**src/rtl/note_path_arbiter.sv**
```systemverilog
// Note path arbiter: owns the shared buzzer/LED note path and hands it between
// free-play keys, autoplay and learn mode, with a silent gap on every switch.
//
//  state   | meaning
//  --------+-----------------------------------------------------------
//  S_FREE  | keyboard owns the note path
//  S_AUTO  | Playmode owns the note path, auto_run high
//  S_LEARN | learn engine owns the note path, learn_run high
//  S_GAP   | silent hand-over, GAP_CYCLES long, then jump to r_target
module note_path_arbiter #(
    parameter int NOTE_W     = 4,
    parameter int GAP_CYCLES = 50
) (
    input  logic              clk,
    input  logic              rst,
    input  logic [1:0]        mode_sel,
    input  logic              start_pulse,
    input  logic              back_pulse,
    input  logic              auto_done,
    input  logic              free_on,
    input  logic [NOTE_W-1:0] free_note,
    input  logic              auto_on,
    input  logic [NOTE_W-1:0] auto_note,
    input  logic              learn_on,
    input  logic [NOTE_W-1:0] learn_note,
    output logic              auto_run,
    output logic              learn_run,
    output logic              out_on,
    output logic [NOTE_W-1:0] out_note,
    output logic [1:0]        owner
);

    localparam int CNT_W = $clog2(GAP_CYCLES) + 1;

    // Encoding chosen so the state register doubles as the owner code.
    localparam logic [1:0] S_FREE  = 2'b00;
    localparam logic [1:0] S_AUTO  = 2'b01;
    localparam logic [1:0] S_LEARN = 2'b10;
    localparam logic [1:0] S_GAP   = 2'b11;

    localparam logic [CNT_W-1:0] GAP_LAST = CNT_W'(GAP_CYCLES - 1);

    logic [1:0]        r_state;
    logic [1:0]        r_target;
    logic [CNT_W-1:0]  r_gap_cnt;
    logic              r_on;
    logic [NOTE_W-1:0] r_note;
    logic              r_auto_run;
    logic              r_learn_run;

    logic [1:0]        w_state_nxt;
    logic [1:0]        w_target_nxt;
    logic [CNT_W-1:0]  w_cnt_nxt;
    logic              w_src_on;
    logic [NOTE_W-1:0] w_src_note;

    // Next owner / target / gap counter; back_pulse always beats start_pulse.
    always_comb begin
        w_state_nxt  = r_state;
        w_target_nxt = r_target;
        w_cnt_nxt    = r_gap_cnt;
        case (r_state)
            S_FREE: begin
                if (start_pulse && !back_pulse) begin
                    if (mode_sel == 2'b01) begin
                        w_target_nxt = S_AUTO;
                        w_state_nxt  = S_GAP;
                        w_cnt_nxt    = '0;
                    end else if (mode_sel == 2'b10) begin
                        w_target_nxt = S_LEARN;
                        w_state_nxt  = S_GAP;
                        w_cnt_nxt    = '0;
                    end
                end
            end
            S_AUTO: begin
                if (back_pulse || auto_done) begin
                    w_target_nxt = S_FREE;
                    w_state_nxt  = S_GAP;
                    w_cnt_nxt    = '0;
                end
            end
            S_LEARN: begin
                if (back_pulse) begin
                    w_target_nxt = S_FREE;
                    w_state_nxt  = S_GAP;
                    w_cnt_nxt    = '0;
                end
            end
            default: begin
                // Back retargets the gap without restarting the count.
                if (back_pulse) begin
                    w_target_nxt = S_FREE;
                end
                if (r_gap_cnt == GAP_LAST) begin
                    w_state_nxt = w_target_nxt;
                    w_cnt_nxt   = '0;
                end else begin
                    w_cnt_nxt = r_gap_cnt + 1'b1;
                end
            end
        endcase
    end

    // Source selection keyed on the next owner so nothing leaks across a switch edge.
    always_comb begin
        w_src_on   = 1'b0;
        w_src_note = '0;
        case (w_state_nxt)
            S_FREE: begin
                w_src_on   = free_on;
                w_src_note = free_note;
            end
            S_AUTO: begin
                w_src_on   = auto_on;
                w_src_note = auto_note;
            end
            S_LEARN: begin
                w_src_on   = learn_on;
                w_src_note = learn_note;
            end
            default: begin
                w_src_on   = 1'b0;
                w_src_note = '0;
            end
        endcase
    end

    // State, counter and registered outputs with synchronous active-low reset.
    always_ff @(posedge clk) begin
        if (!rst) begin
            r_state     <= S_FREE;
            r_target    <= S_FREE;
            r_gap_cnt   <= '0;
            r_on        <= 1'b0;
            r_note      <= '0;
            r_auto_run  <= 1'b0;
            r_learn_run <= 1'b0;
        end else begin
            r_state     <= w_state_nxt;
            r_target    <= w_target_nxt;
            r_gap_cnt   <= w_cnt_nxt;
            r_on        <= w_src_on;
            r_note      <= w_src_on ? w_src_note : '0;
            r_auto_run  <= (w_state_nxt == S_AUTO);
            r_learn_run <= (w_state_nxt == S_LEARN);
        end
    end

    assign owner     = r_state;
    assign out_on    = r_on;
    assign out_note  = r_note;
    assign auto_run  = r_auto_run;
    assign learn_run = r_learn_run;

endmodule
```
**config.mk**
```make
export PLATFORM = asap7
export DESIGN_NAME = note_path_arbiter
export DESIGN_NICKNAME = d
export VERILOG_FILES = /design/src/rtl/note_path_arbiter.sv
export SDC_FILE = /design/constraint.sdc
export NUM_CORES = 1
export LEC_CHECK = 0
export ABC_AREA = 0
export BUFFER_PORTS_ARGS = -buffer_cell BUFx2_ASAP7_75t_R
export CAP_MARGIN = 10
export CORE_ASPECT_RATIO = 1.25
export CORE_MARGIN = 2
export CORE_UTILIZATION = 52
export CORNER = WC
export CTS_CLUSTER_SIZE = 24
export DETAILED_ROUTE_END_ITERATION = 8
export PLACE_DENSITY = 0.88
export SYNTH_ARGS = -nofsm -noshare
export SYNTH_HDL_FRONTEND = slang
export SYNTH_SLANG_ARGS = --single-unit
```
**constraint.sdc**
```tcl
# times in ps, capacitances in fF
create_clock -name clk -period 527 [get_ports clk]
set_clock_uncertainty 5 [all_clocks]
set_input_delay 105.4 -clock clk [delete_from_list [all_inputs] [get_ports clk]]
set_output_delay 105.4 -clock clk [all_outputs]
set_load 1 [all_outputs]
```
**asap7_excerpts/config.mk**
```make
# From asap7/config.mk (excerpt)
# The design's config.mk overrides what is set with ?=.
export DONT_USE_CELLS          = *x1p*_ASAP7* *xp*_ASAP7*
export DONT_USE_CELLS          += SDF* ICG*
export IO_PLACER_H             ?= M4
export IO_PLACER_V             ?= M5
export PLACE_DENSITY ?= 0.60
export MIN_ROUTING_LAYER       ?= M2
export MIN_CLK_ROUTING_LAYER   ?= M4
export MAX_ROUTING_LAYER       ?= M7
```
**asap7_excerpts/tech.lef**
```lef
# From asap7/lef/asap7_tech_1x_201209.lef (excerpt)
LAYER M2
  TYPE ROUTING ;
  DIRECTION HORIZONTAL ;
  WIDTH 0.018 ;
  PITCH 0.045 0.036 ;
END M2
LAYER M3
  TYPE ROUTING ;
  DIRECTION VERTICAL ;
  PITCH 0.036 ;
  WIDTH 0.018 ;
END M3
LAYER M4
  TYPE ROUTING ;
  DIRECTION HORIZONTAL ;
  PITCH 0.048 ;
  WIDTH 0.024 ;
END M4
LAYER M5
  TYPE ROUTING ;
  DIRECTION VERTICAL ;
  PITCH 0.048 ;
  WIDTH 0.024 ;
END M5
LAYER M6
  TYPE ROUTING ;
  DIRECTION HORIZONTAL ;
  PITCH 0.064 ;
  WIDTH 0.032 ;
END M6
LAYER M7
  TYPE ROUTING ;
  DIRECTION VERTICAL ;
  PITCH 0.064 ;
  WIDTH 0.032 ;
  TYPE ROUTING ;
  DIRECTION VERTICAL ;
END M7
# From asap7/lef/asap7sc7p5t_28_R_1x_220121a.lef (excerpt)
SITE asap7sc7p5t
  CLASS CORE ;
  SIZE 0.054 BY 0.270 ;
END asap7sc7p5t
```
**asap7_excerpts/setRC.tcl**
```tcl
# From asap7/setRC.tcl (excerpt)
# kohm/um and fF/um, for estimates until the routed wires are extracted.
set_layer_rc -layer M2 -resistance 4.62311E-02 -capacitance 1.84542E-01
set_layer_rc -layer M3 -resistance 3.63251E-02 -capacitance 1.53955E-01
set_layer_rc -layer M4 -resistance 2.03083E-02 -capacitance 1.89434E-01
set_layer_rc -layer M5 -resistance 1.93005E-02 -capacitance 1.71593E-01
set_layer_rc -layer M6 -resistance 1.18619E-02 -capacitance 1.76146E-01
set_layer_rc -layer M7 -resistance 1.25311E-02 -capacitance 1.47030E-01
set_wire_rc -signal -resistance 3.23151E-02 -capacitance 1.73323E-01
set_wire_rc -clock -resistance 5.13971E-02 -capacitance 1.44549E-01
```
**asap7_excerpts/cells.lib**
```liberty
/* Excerpt of the cell library that the flow read, with its values unchanged. Cells: for some kinds
   of gate, the type with the most total area after synthesis (run 1). It also covers part of the
   worst setup path after layout (run 1). Delay tables are given for some arcs of that path. Where
   several tables fit an arc's edges, the slowest sets its delay; tables that set no delay on this
   path are left out. Units and nominal conditions, the same in each file, are given once.
   Everything else is left out. */
/* asap7/lib/NLDM/asap7sc7p5t_AO_RVT_SS_nldm_211120.lib.gz */
library (asap7sc7p5t_AO_RVT_SS_nldm_211120) {
  delay_model : table_lookup;
  capacitive_load_unit (1,ff);
  leakage_power_unit : "1pW";
  time_unit : "1ps";
  voltage_unit : "1V";
  nom_temperature : 100;
  nom_voltage : 0.63;
  operating_conditions (PVT_0P63V_100C) {
    process : 1;
    temperature : 100;
    voltage : 0.63;
  }
  lu_table_template (delay_template_7x7_x1) {
    variable_1 : input_net_transition;
    variable_2 : total_output_net_capacitance;
  }
  cell (AO32x1_ASAP7_75t_R) {
    area : 0.11664;
    pin (Y) {
      direction : output;
      function : "(A1 * A2 * A3) + (B1 * B2)";
      timing () {
        related_pin : "A3";
        timing_sense : positive_unate;
        timing_type : combinational;
        when : "(A1 * A2 * B1 * !B2)";
        cell_rise (delay_template_7x7_x1) {
          index_1 ("5, 10, 20, 40, 80, 160, 320");
          index_2 ("0.72, 1.44, 2.88, 5.76, 11.52, 23.04, 46.08");
          values ( \
            "33.3711, 39.2808, 49.5612, 68.5619, 105.628, 179.342, 326.521", \
            "34.5884, 40.4984, 50.7772, 69.7804, 106.848, 180.564, 327.741", \
            "36.7287, 42.633, 52.9088, 71.9249, 108.995, 182.714, 329.89", \
            "40.5242, 46.4387, 56.7447, 75.7345, 112.88, 186.613, 333.735", \
            "46.6712, 52.7477, 63.2249, 82.3337, 119.478, 193.188, 340.372", \
            "55.6351, 61.9372, 72.7572, 91.9875, 129.297, 203.032, 350.275", \
            "67.7465, 74.6689, 85.8185, 105.599, 142.882, 216.939, 364.268" \
          );
        }
      }
    }
    pin (A1) {
      direction : input;
      capacitance : 0.466978;
    }
    pin (A2) {
      direction : input;
      capacitance : 0.382854;
    }
    pin (A3) {
      direction : input;
      capacitance : 0.431154;
    }
    pin (B1) {
      direction : input;
      capacitance : 0.415392;
    }
    pin (B2) {
      direction : input;
      capacitance : 0.373094;
    }
  }
}
/* asap7/lib/NLDM/asap7sc7p5t_INVBUF_RVT_SS_nldm_220122.lib.gz */
library (asap7sc7p5t_INVBUF_RVT_SS_nldm_211120) {
  cell (INVx1_ASAP7_75t_R) {
    area : 0.04374;
    leakage_power () {
      value : 707.158;
    }
    pin (Y) {
      direction : output;
      function : "!A";
    }
    pin (A) {
      direction : input;
      capacitance : 0.578766;
    }
  }
}
/* asap7/lib/NLDM/asap7sc7p5t_OA_RVT_SS_nldm_211120.lib.gz */
library (asap7sc7p5t_OA_RVT_SS_nldm_211120) {
  lu_table_template (delay_template_7x7_x1) {
    variable_1 : input_net_transition;
    variable_2 : total_output_net_capacitance;
  }
  cell (OA21x2_ASAP7_75t_R) {
    area : 0.10206;
    leakage_power () {
      value : 2495.68;
    }
    pin (Y) {
      direction : output;
      function : "(A1 * B) + (A2 * B)";
      timing () {
        related_pin : "B";
        timing_sense : positive_unate;
        timing_type : combinational;
        when : "(A1 * !A2)";
        cell_rise (delay_template_7x7_x1) {
          index_1 ("5, 10, 20, 40, 80, 160, 320");
          index_2 ("1.44, 2.88, 5.76, 11.52, 23.04, 46.08, 92.16");
          values ( \
            "31.3748, 37.1879, 47.3201, 66.2706, 103.404, 177.302, 324.842", \
            "32.7354, 38.5181, 48.6489, 67.6206, 104.745, 178.646, 326.18", \
            "35.238, 41.0318, 51.1656, 70.1338, 107.277, 181.18, 328.713", \
            "40.1875, 45.9779, 56.11, 75.0625, 112.223, 186.125, 333.661", \
            "48.4416, 54.4008, 64.7197, 83.7389, 120.904, 194.813, 342.381", \
            "60.4605, 66.692, 77.1917, 96.3661, 133.995, 207.638, 355.171", \
            "77.876, 84.6309, 95.6108, 115.022, 152.373, 226.569, 374.313" \
          );
        }
      }
    }
    pin (A1) {
      direction : input;
      capacitance : 0.513005;
    }
    pin (A2) {
      direction : input;
      capacitance : 0.542924;
    }
    pin (B) {
      direction : input;
      capacitance : 0.531608;
    }
  }
}
/* asap7/lib/NLDM/asap7sc7p5t_SEQ_RVT_SS_nldm_220123.lib */
library (asap7sc7p5t_SEQ_RVT_SS_nldm_220123) {
  lu_table_template (delay_template_7x7) {
    variable_1 : input_net_transition;
    variable_2 : total_output_net_capacitance;
  }
  cell (DFFHQNx1_ASAP7_75t_R) {
    area : 0.2916;
    leakage_power () {
      value : 3148.24;
    }
    pin (QN) {
      direction : output;
      function : "IQN";
      timing () {
        related_pin : "CLK";
        timing_sense : non_unate;
        timing_type : rising_edge;
        cell_fall (delay_template_7x7) {
          index_1 ("5, 10, 20, 40, 80, 160, 320");
          index_2 ("0.72, 1.44, 2.88, 5.76, 11.52, 23.04, 46.08");
          values ( \
            "68.9433, 77.2515, 90.3294, 109.369, 140.568, 197.644, 309.42", \
            "70.7562, 79.0601, 92.1511, 111.196, 142.39, 199.458, 311.233", \
            "74.375, 82.6789, 95.7604, 114.813, 145.952, 203.077, 314.854", \
            "81.2066, 89.5065, 102.591, 121.647, 152.842, 209.916, 321.694", \
            "91.8459, 100.137, 113.216, 132.27, 163.476, 220.554, 332.333", \
            "106.723, 115.02, 128.135, 147.19, 178.431, 235.508, 347.295", \
            "127.73, 135.986, 149.019, 168.13, 199.333, 256.593, 368.331" \
          );
        }
      }
    }
    pin (CLK) {
      direction : input;
      capacitance : 0.446638;
    }
    pin (D) {
      direction : input;
      capacitance : 0.524726;
    }
    ff (IQN,IQNN) {
      clocked_on : "CLK";
      next_state : "!D";
    }
  }
}
/* asap7/lib/NLDM/asap7sc7p5t_SIMPLE_RVT_SS_nldm_211120.lib.gz */
library (asap7sc7p5t_SIMPLE_RVT_SS_nldm_211120) {
  cell (AND3x1_ASAP7_75t_R) {
    area : 0.08748;
    leakage_power () {
      value : 1507.8;
    }
    pin (Y) {
      direction : output;
      function : "(A * B * C)";
    }
    pin (A) {
      direction : input;
      capacitance : 0.548668;
    }
    pin (B) {
      direction : input;
      capacitance : 0.511133;
    }
    pin (C) {
      direction : input;
      capacitance : 0.510343;
    }
  }
}
```
# Word-level counts from Yosys, hierarchy flattened
# Cells that the tools add are included.
# word_totals
word_cells,49
input_bits,22
ff_bits,18
out_inout_bits,9
# op_classes
add_sub_neg,1
muxes,22
n_reduce_logical,8
eq_ne,11
# ops
operator,n
2-to-1 mux 7 bit,6
2-to-1 mux 2 bit,11
case mux 7 bit (3 select lines),1
case mux 4 bit (3 select lines),1
"adder 7 x 1 -> 7 bit, second input constant",1
"equality test 7 x 6 -> 1 bit, second input constant",1
"equality test 2 x 1 -> 1 bit, second input constant",3
"equality test 2 bit, second input constant",3
"inequality test 2 bit, second input constant",3
case mux 2 bit (3 select lines),1
zero test 2 bit,2
case mux 2 bit (2 select lines),1
AND reduction 4 bit,1
"inequality test 3 bit, second input constant",1
case mux 1 bit (3 select lines),1
AND reduction 3 bit,1
AND reduction 2 bit,1
logical AND 1 bit,1
zero test 1 bit,1
logical OR 1 bit,1

# Depth between registers and ports, before layout
# Gate-level depths: netlist (run 1).
# logic_depth
word_depth,8
depth_mapped,9
depth_no_buf,6

# Worst setup path after synthesis (run 1)
# No wires, ideal clock.
# synth_timing
path_type,input-to-reg
startpoint,in back_pulse
endpoint,reg r_gap_cnt[5]
n_path_buf,2
cell_stages,7
setup_time_ps,27.5
arrival_time_ps,450.2
required_ps,494.5
path_slack_ps,44.4
cell_sequence,BUFx2 -> OR4x1 -> AO32x1 -> BUFx3 -> OR4x1 -> XOR2x2 -> AND2x4
# synth_via
elab_chain_cells,4
elab_cells_between_ends,7
cone_classes,3 x eq/ne; 4 x reduce/logical
# synth_rtl
element,line,source
from (decl),18,"input logic back_pulse,"
zero test 1 bit,64,if (start_pulse && !back_pulse) begin
logical AND 1 bit,64,
inequality test 2 bit (no line),-,
AND reduction 4 bit (no line) (*),-,
to (signal assigned),142,r_gap_cnt <= w_cnt_nxt;
to (decl),45,logic [CNT_W-1:0] r_gap_cnt;
# Mark *: on every way between the ends. The rest lies on a longest branch, timed or not.
# A chain may end at the register's enable or synchronous reset.

# Worst setup path in the final report (run 1)
# layout_timing
startpoint,"reg r_state[0], in the netlist owner[0]"
endpoint,"reg r_note[3], in the netlist out_note[3]"
# layout_via
elab_chain_cells,7
elab_cells_between_ends,16
cone_classes,4 x eq/ne; 9 x mux; 3 x reduce/logical
# layout_rtl
element,line,source
from (decl),43,logic [1:0] r_state;
from (signal assigned),140,r_state <= w_state_nxt;
2-to-1 mux 2 bit,69,end else if (mode_sel == 2'b10) begin
2-to-1 mux 2 bit,65,if (mode_sel == 2'b01) begin
2-to-1 mux 2 bit,64,
case mux 2 bit (3 select lines) (*),62,case (r_state)
"equality test 2 bit, or another cell as far along",109,case (w_state_nxt)
case mux 1 bit (3 select lines),109,
AND reduction 2 bit (no line),-,
to (signal assigned),144,r_note <= w_src_on ? w_src_note : '0;
to (decl),47,logic [NOTE_W-1:0] r_note;
# Marked as above.

# Cells and area after synthesis (run 1), for the excerpt's cell types
# synth_cell_usage
cell,n,area_um2
DFFHQNx1,18,5.249
OA21x2,14,1.429
AND3x1,12,1.050
INVx1,16,0.700
AO32x1,2,0.233
types not in the excerpt (20),62,6.328
total,124,14.988

# Worst setup path after layout (run 1), arc by arc
# With extracted wires. A load is pins plus wire; the timer also models wire resistance, so a delay can differ from the table's value at that load.
# layout_launch
path_type,reg-to-reg
launch_clk_at_ps,67.5
# layout_arcs
cell,arc,edge_in_out,input_wire_delay_ps,input_slew_ps,load_cap_fF,arc_delay_ps,t_out_ps
DFFHQNx1,CLK -> QN,rise -> fall,0.0,50.6,6.01,125.4,192.9
NOR2x1,B -> Y,fall -> rise,0.7,86.3,3.48,52.7,246.3
OA21x2,B -> Y,rise -> rise,0.5,72.1,1.83,48.3,295.1
AO32x1,A3 -> Y,rise -> rise,0.1,23.1,6.59,77.4,372.7
AND5x1,E -> Y,rise -> rise,1.0,105.0,0.85,73.8,447.5
AO211x2,B -> Y,rise -> rise,0.1,27.7,3.13,46.7,494.3
OA21x2,B -> Y,rise -> rise,0.3,33.7,0.61,35.3,529.9
# layout_path_end
arrival_time_ps,529.9
required_ps,570.0
path_slack_ps,40.1

==> impl_metrics.env, run 1 <==
export IMPL_final_core_util_pct=70.0
export IMPL_maxCapViolations=0
export IMPL_tns_ps=0
export IMPL_hold_viol=0
export IMPL_cellLeakagePower_nw=223
export IMPL_report_power_total_mw=0.0908
export IMPL_setup_ws_ps=40.1
export IMPL_synthTopCellsByArea="DFFHQNx1 35%, OA21x2 9.5%, AND3x1 7.0%"
export IMPL_syn_nets=146
export IMPL_yosysTopAreaCellShare_pct=35.0
export IMPL_io_pins=31
export IMPL_diodes=0
export IMPL_clk_latency_ps=68
export IMPL_area_growth_pct=24.4
export IMPL_status="completed"
export IMPL_sequentialPowerShare_pct=43.2
export IMPL_final_cells=199
export IMPL_worstHoldPathType="primary input to flop"
export IMPL_post_dp_hpwl_um=269
export IMPL_numPortBuffers=30
export IMPL_drv_slew=0
export IMPL_ir_drop_v=0.00267
export IMPL_wirelength_um=318
export IMPL_drive_gt1_share_pct=45.2
export IMPL_grt_overflow=0
export IMPL_cts_root_buffer="BUFx2"
export IMPL_first_global_vias=1161
export IMPL_ctsHoldBuffers=0
export IMPL_yosysSeqAreaShare_pct=35.0
export IMPL_initialDrtViolationCount=27
export IMPL_syn_avg_cell_area_um2=0.121
export IMPL_cts_setup_buffers=0
export IMPL_path_class="flop to flop"
export IMPL_dp_cells=195
export IMPL_comb_power_share_pct=37.8
export IMPL_finalCritPeriodShare_pct=92.4
export IMPL_globalRouteTotalUtil_pct=4.56
export IMPL_worstPathRequired_ps=570
export IMPL_vias=1202
export IMPL_drc=0
export IMPL_grt_pass1_wl_um=516
export IMPL_dieWidth_um=8.80
export IMPL_pre_cts_slack_ps=30.5
export IMPL_syn_inst=124
export IMPL_synth_seq_cells=18
export IMPL_cts_max_level=1
export IMPL_cts_resized=0
export IMPL_numCtsBuffers=3
export IMPL_start_kind="flop"
export IMPL_intPower_mw=0.0618
export IMPL_clock_sinks=18
export IMPL_wire_per_inst_um=1.60
export IMPL_rsz0062_at_grt="no"
export IMPL_whs_ps=70.1
export IMPL_dieArea_um2=88.0
export IMPL_die_h_um=10.0
export IMPL_min_period_ps=487
export IMPL_clkPwrFrac_pct=19.0
export IMPL_rows=21
export IMPL_fmax_ghz=2.05
export IMPL_antenna_left=0
export IMPL_tritoncts="built"
export IMPL_yosys_area_top_type="DFFHQNx1"
export IMPL_syn_area_um2=15.0
export IMPL_tightest_slew_ps=105
export IMPL_start_util_pct=56.3
export IMPL_clkTransAtPathRegs_ps=51
export IMPL_grt_max_degree=12
export IMPL_cp_arrival_ps=530
export IMPL_setup_viol=0
export IMPL_core_area_um2=26.6
export IMPL_gp_congestion=0.508
export IMPL_design_area_um2=18.6
export IMPL_synth_cell_type_count=25
export IMPL_nets=180
export IMPL_cp_end_kind="flop"
export IMPL_max_slew_margin_pct=67.2
export IMPL_netSwitchingFraction_pct=31.7
export IMPL_synth_warnings=1
export IMPL_worst_path_max_fanout=11
export IMPL_clock_path_buffers=2
export IMPL_dpl_instance_area_um2=18.3
export IMPL_power_density_nw_per_um2=4870
export IMPL_p_sw_mw=0.0288
export IMPL_via_per_inst=6.04
export IMPL_drt_pass1_iterations=2
## cell families (layout without fill, tap and decap cells)
group                  after synthesis  after routing  synth area share, %
XOR/XNOR                             3              3                 3.40
AND/OR/NAND/NOR                     49             49                 31.1
buffers and inverters               24             57                 8.46
AO/OA/AOI/OAI                       30             30                 22.0
flip-flops                          18             18                 35.0
## cell usage in the layout (no fill, tap or decap), types with 3 or more instances in the layout
master    count
AND2x2       11
AND3x1       12
AND5x1        3
AO21x1        4
AOI21x1       3
BUFx2        38
DFFHQNx1     18
INVx1        16
NAND2x1       5
NOR2x1        4
OA21x2       14
OAI21x1       5
OR3x1         4
OR4x1         4
## power by group through the flow
| stage | sequential (mW) | clock, mW | combinational (mW) |
|---|---|---|---|
| detailed placement | 0.0407 | 0 | 0.0343 |
| global route | 0.0394 | 0.0184 | 0.0360 |
| global placement | 0.0406 | 0 | 0.0338 |
| CTS | 0.0393 | 0.0174 | 0.0344 |
| floorplan | 0.0403 | 0 | 0.0266 |
| finish | 0.0392 | 0.0173 | 0.0343 |
## layout make-up
class / count / area, um^2
timing repair buffer: 35 / 2.55
multi-input combinational: 82 / 8.47
clock buffer: 4 / 0.335
sequential: 18 / 5.25
fill: 157 / 7.99
inverter: 18 / 0.816
tap: 42 / 1.22
## sequential cells by signal, summed over array words and instances (netlist names)
signal     flops
out_note       4
out_on         1
learn_run      1
owner          2
r_target       2
r_gap_cnt      7
auto_run       1
## layer usage
| layer | share of wire [%] | routed length [um] | GRT usage [%] |
|---|---|---|---|
| M4 | 7.9 | 25 | 1.39 |
| M6 | 0 | 0 | 0 |
| M7 | 0 | 0 | 0 |
| M3 | 49 | 155 | 9.30 |
| M2 | 37 | 119 | 9.34 |
| M5 | 5.7 | 18 | 2.06 |
## path summary, 6_finish.rpt
path,start,depth (start not counted),end,slack [ps]
hold / removal,rst,2,auto_run$_SDFF_PN0_,70
setup / recovery,owner[0]$_SDFF_PN0_,6,out_note[3]$_SDFF_PN0_,40
hold reg to reg,r_gap_cnt[4]$_SDFFE_PN0P_,1,r_gap_cnt[4]$_SDFFE_PN0P_,80
setup reg to reg,owner[0]$_SDFF_PN0_,6,out_note[3]$_SDFF_PN0_,40
## worst max-delay path, stage by stage, from the launching register on
cell and delay, ps:
DFFHQNx1 125, NOR2x1 53, OA21x2 48, AO32x1 77, AND5x1 74, AO211x2 47, OA21x2 35
## Yosys cell counts, drive strengths merged
master and number:
AO32 2, DFFHQN 18, AND5 3, AO211 1, NAND2 5, OR2 1
AND3 12, BUF 6, INV 18, AND4 2, AO21 4, OA211 1
OAI21 5, XNOR2 2, NAND3 2, XOR2 1, OA21 14, AOI21 3
OR3 4, OR4 4, NOR2 4, AND2 12
No activity file was read; power rests on OpenSTA's default activity.
==> inputs of run 2 (changes only) <==
Settings changed: PLACE_DENSITY 0.88 to 0.9.
==> impl_metrics.env, run 2 (synthesis gave the netlist of run 1 again) <==
export IMPL_status="completed"
export IMPL_cts_max_level=1
export IMPL_power_density_nw_per_um2=4670
export IMPL_drive_gt1_share_pct=44.9
export IMPL_dpl_instance_area_um2=18.3
export IMPL_grt_use_m2_pct=8.10
export IMPL_min_period_ps=469
export IMPL_max_slew_margin_pct=61.1
export IMPL_busiest_layer="M3"
export IMPL_ctsHoldBuffers=0
export IMPL_largest_reg_flops=7
export IMPL_clk_latency_ps=64
export IMPL_final_common_cell="BUFx2"
export IMPL_cellLeakagePower_nw=223
export IMPL_first_global_vias=1153
export IMPL_hold_viol=0
export IMPL_tightest_slew_ps=124
export IMPL_final_core_util_pct=69.6
export IMPL_dieWidth_um=8.80
export IMPL_numPortBuffers=30
export IMPL_design_area_um2=18.5
export IMPL_cts_resized=0
export IMPL_hold_path_depth=2
export IMPL_vias=1170
export IMPL_drc=0
export IMPL_m4_usage_pct=1.11
export IMPL_wire_per_inst_um=1.54
export IMPL_cp_arrival_ps=509
export IMPL_via_per_inst=5.91
export IMPL_min_from="rst"
export IMPL_nets=180
export IMPL_path_class="flop to flop"
export IMPL_tns_ps=0
export IMPL_cts_setup_buffers=0
export IMPL_pre_cts_slack_ps=34.8
export IMPL_ff2ff_path_depth=6
export IMPL_clkTransAtPathRegs_ps=46
export IMPL_finalCritPeriodShare_pct=89.0
export IMPL_grt_overflow=0
export IMPL_gp_congestion=0.504
export IMPL_grt_max_degree=13
export IMPL_largest_register="r_gap_cnt"
export IMPL_die_h_um=10.0
export IMPL_start_kind="flop"
export IMPL_io_pins=31
export IMPL_start_util_pct=56.3
export IMPL_min_to="auto_run$_SDFF_PN0_"
export IMPL_worst_path_max_fanout=12
export IMPL_antenna_left=0
export IMPL_rsz0062_at_grt="no"
export IMPL_wirelength_um=305
export IMPL_rows=21
export IMPL_post_dp_hpwl_um=269
export IMPL_core_area_um2=26.6
export IMPL_diodes=0
export IMPL_area_growth_pct=23.6
export IMPL_drv_slew=0
export IMPL_m3WireLength_um=152
export IMPL_setup_ws_ps=58.1
export IMPL_globalRouteTotalUtil_pct=4.25
export IMPL_initialDrtViolationCount=13
export IMPL_ir_drop_v=0.00261
export IMPL_cts_root_buffer="BUFx2"
export IMPL_numCtsBuffers=3
export IMPL_fillers=159
export IMPL_wl_m2_um=104
export IMPL_tritoncts="built"
export IMPL_clock_sinks=18
export IMPL_timing_rr_end="out_note[0]$_SDFF_PN0_"
export IMPL_r2r_start="owner[0]$_SDFF_PN0_"
export IMPL_m4_length_um=20
export IMPL_drt_pass1_iterations=2
export IMPL_worstPathRequired_ps=567
export IMPL_setup_viol=0
export IMPL_clock_path_buffers=2
export IMPL_fmax_ghz=2.13
export IMPL_worstHoldPathType="primary input to flop"
export IMPL_dieArea_um2=88.0
export IMPL_cp_end_kind="flop"
export IMPL_use_m3_pct=9.02
export IMPL_grt_pass1_wl_um=495
export IMPL_reg2reg_slack_ps=58
export IMPL_maxCapViolations=0
export IMPL_final_cell_mix="38 x BUFx2, 18 x DFFHQNx1, 16 x INVx1"
run 2: metal layers:
layer,part of all wire [%],up-vias
M4,6.6,26
M7,0,-
M2,34,590
M1,-,484
M5,9.2,0
M6,0,0
M3,50,70
run 2: worst max-delay path by stage:
| stage | from | slack [ps] | endpoint | cells past startpoint |
|---|---|---|---|---|
| global placement | mode_sel[0] | 40 | r_gap_cnt[5]$_SDFFE_PN0P_ | 7 |
| floorplan | back_pulse | 44 | r_gap_cnt[5]$_SDFFE_PN0P_ | 7 |
| finish | owner[0]$_SDFF_PN0_ | 58 | out_note[0]$_SDFF_PN0_ | 6 |
| global route | owner[0]$_SDFF_PN0_ | 44 | out_note[3]$_SDFF_PN0_ | 6 |
| detailed placement | mode_sel[0] | 35 | r_gap_cnt[5]$_SDFFE_PN0P_ | 7 |
| CTS | owner[0]$_SDFF_PN0_ | 59 | out_note[0]$_SDFF_PN0_ | 6 |
run 2: worst max-delay path: stages, from the launching register on:
cell	delay, ps
DFFHQNx1	124
NOR2x1	34
OA21x2	42
AO32x1	85
AND5x1	76
AO211x2	47
OA21x2	35
run 2: area by class of cell:
class | instances | area [um^2] | share of cell area [%]
clock buffers | 3 | 0.219 | 1.18
multi-input cells | 82 | 8.47 | 45.7
inverters | 18 | 0.816 | 4.41
well taps | 42 | 1.22 | 6.61
repair buffers | 35 | 2.55 | 13.8
flip-flops and latches | 18 | 5.25 | 28.3
run 2: per-stage QoR:
step                      total power, mW  cells  hold WS, ps
after global placement             0.0739    195         77.8
final                              0.0865    198         72.6
after CTS                          0.0867    198         73.0
after global routing               0.0893    198         72.3
after floorplan                    0.0669    124         74.4
after detailed placement           0.0745    195         80.8
run 2: power breakdown:
group / internal [mW] / switching [mW] / leakage, nW
registers: 0.0374 / 0.00187 / 47.3
clock network: 0.00461 / 0.00898 / 2.83
logic: 0.0170 / 0.0165 / 173
==> inputs of run 3 (changes only) <==
Settings changed: CORE_MARGIN 2 to not set.
==> impl_metrics.env, run 3 (synthesis gave the netlist of run 1 again) <==
export IMPL_cts_resized=0
export IMPL_cts_max_level=1
export IMPL_largest_register="r_gap_cnt"
export IMPL_dp_cells=195
export IMPL_setup_viol=0
export IMPL_nets=180
export IMPL_ff2ff_path_depth=6
export IMPL_path_cells="NOR2x1, OA21x2, AO32x1, AND5x1, AO211x2, OA21x2"
export IMPL_diodes=0
export IMPL_drt_pass1_iterations=2
export IMPL_finalCritPeriodShare_pct=90.0
export IMPL_worstHoldPathType="primary input to flop"
export IMPL_drv_slew=0
export IMPL_antenna_left=0
export IMPL_post_dp_hpwl_um=239
export IMPL_dieWidth_um=6.80
export IMPL_clock_sinks=18
export IMPL_status="completed"
export IMPL_slowest_delay_ps=124
export IMPL_clkTransAtPathRegs_ps=46
export IMPL_hold_viol=0
export IMPL_clk_latency_ps=65
export IMPL_cp_end_kind="flop"
export IMPL_clock_path_buffers=2
export IMPL_rows=21
export IMPL_dieArea_um2=54.4
export IMPL_tns_ps=0
export IMPL_final_common_cell="BUFx2"
export IMPL_vias=1134
export IMPL_numCtsBuffers=3
export IMPL_cp_slowest_cell="DFFHQNx1"
export IMPL_core_area_um2=26.9
export IMPL_rsz0062_at_grt="no"
export IMPL_wire_per_inst_um=1.40
export IMPL_start_kind="flop"
export IMPL_drc=0
export IMPL_cts_root_buffer="BUFx2"
export IMPL_fmax_ghz=2.11
export IMPL_worst_path_max_fanout=8
export IMPL_cp_arrival_ps=515
export IMPL_cellLeakagePower_nw=222
export IMPL_largest_reg_flops=7
export IMPL_grt_overflow=0
export IMPL_max_slew_margin_pct=67.6
export IMPL_initialDrtViolationCount=33
export IMPL_tightest_slew_ps=104
export IMPL_maxCapViolations=0
export IMPL_min_period_ps=474
export IMPL_grt_max_degree=10
export IMPL_final_cells=198
export IMPL_whs_ps=70.9
export IMPL_min_from="rst"
export IMPL_timing_rr_end="out_note[2]$_SDFF_PN0_"
export IMPL_setup_ws_ps=52.7
export IMPL_cts_setup_buffers=0
export IMPL_ctsHoldBuffers=0
export IMPL_pre_cts_slack_ps=33.5
export IMPL_final_core_util_pct=68.8
export IMPL_ir_drop_v=0.00298
export IMPL_drive_gt1_share_pct=44.9
export IMPL_gp_congestion=0.475
export IMPL_io_pins=31
export IMPL_worstPathRequired_ps=568
export IMPL_hold_path_depth=2
export IMPL_cp_common_cell="OA21x2"
export IMPL_min_to="auto_run$_SDFF_PN0_"
export IMPL_path_class="flop to flop"
export IMPL_r2r_start="owner[0]$_SDFF_PN0_"
export IMPL_numPortBuffers=30
export IMPL_globalRouteTotalUtil_pct=6.81
export IMPL_wirelength_um=277
export IMPL_start_util_pct=55.6
export IMPL_cp_top_family="compound AO/OA/AOI/OAI gates"
export IMPL_via_per_inst=5.73
export IMPL_path_buf_inv=0
export IMPL_die_h_um=8.00
export IMPL_grt_pass1_wl_um=480
export IMPL_tritoncts="built"
export IMPL_first_global_vias=1226
export IMPL_power_density_nw_per_um2=4700
export IMPL_final_cell_mix="37 x BUFx2, 18 x DFFHQNx1, 16 x INVx1"
export IMPL_area_growth_pct=23.7
export IMPL_reg2reg_slack_ps=53
-- run 3: cell types whose count changed in the layout (fill, tap and decap cells not counted) --
cell / change
BUFx2: -1
BUFx3: +1
-- run 3: worst max-delay path by stage --
stage,from,to,slack (ps),cells past startpoint
after floorplan,back_pulse,r_gap_cnt[5]$_SDFFE_PN0P_,44,7
after global placement,mode_sel[0],r_gap_cnt[6]$_SDFFE_PN0P_,40,8
after detailed placement,mode_sel[0],r_gap_cnt[6]$_SDFFE_PN0P_,33,8
after CTS,owner[0]$_SDFF_PN0_,out_note[0]$_SDFF_PN0_,55,6
after global routing,owner[0]$_SDFF_PN0_,out_note[0]$_SDFF_PN0_,41,6
final,owner[0]$_SDFF_PN0_,out_note[2]$_SDFF_PN0_,53,6
-- run 3: worst reg2reg max path, stage delays in order (launching register included) --
cell	delay [ps]
DFFHQNx1	124
NOR2x1	52
OA21x2	47
AO32x1	71
AND5x1	73
AO211x2	47
OA21x2	36
-- run 3: cell type report --
class / count / area (um^2)
clock buffer: 3 / 0.219
timing repair buffer: 35 / 2.57
multi-input combinational: 82 / 8.47
sequential: 18 / 5.25
fill: 134 / 8.40
inverter: 18 / 0.816
tap: 42 / 1.22
-- run 3: where the power goes --
part / internal [mW] / switching [mW] / total, mW
combinational: 0.0174 / 0.0166 / 0.0341
clock: 0.00461 / 0.00903 / 0.0136
sequential: 0.0374 / 0.00199 / 0.0394
-- run 3: through the flow --
step                instance area (um^2)  power, mW
finish                              18.5     0.0872
global route                        18.5     0.0905
CTS                                 18.5     0.0874
detailed placement                  18.3     0.0748
global placement                    18.3     0.0742
floorplan                           15.0     0.0669
-- run 3: per-layer routing --
metal | vias up | wire length [um] | track usage (%)
M1 | 483 | - | -
M2 | 570 | 88 | 12.7
M3 | 57 | 145 | 14.9
M4 | 24 | 22 | 1.86
M5 | 0 | 20 | 3.45
M6 | 0 | 0 | 0
M7 | - | 0 | 0
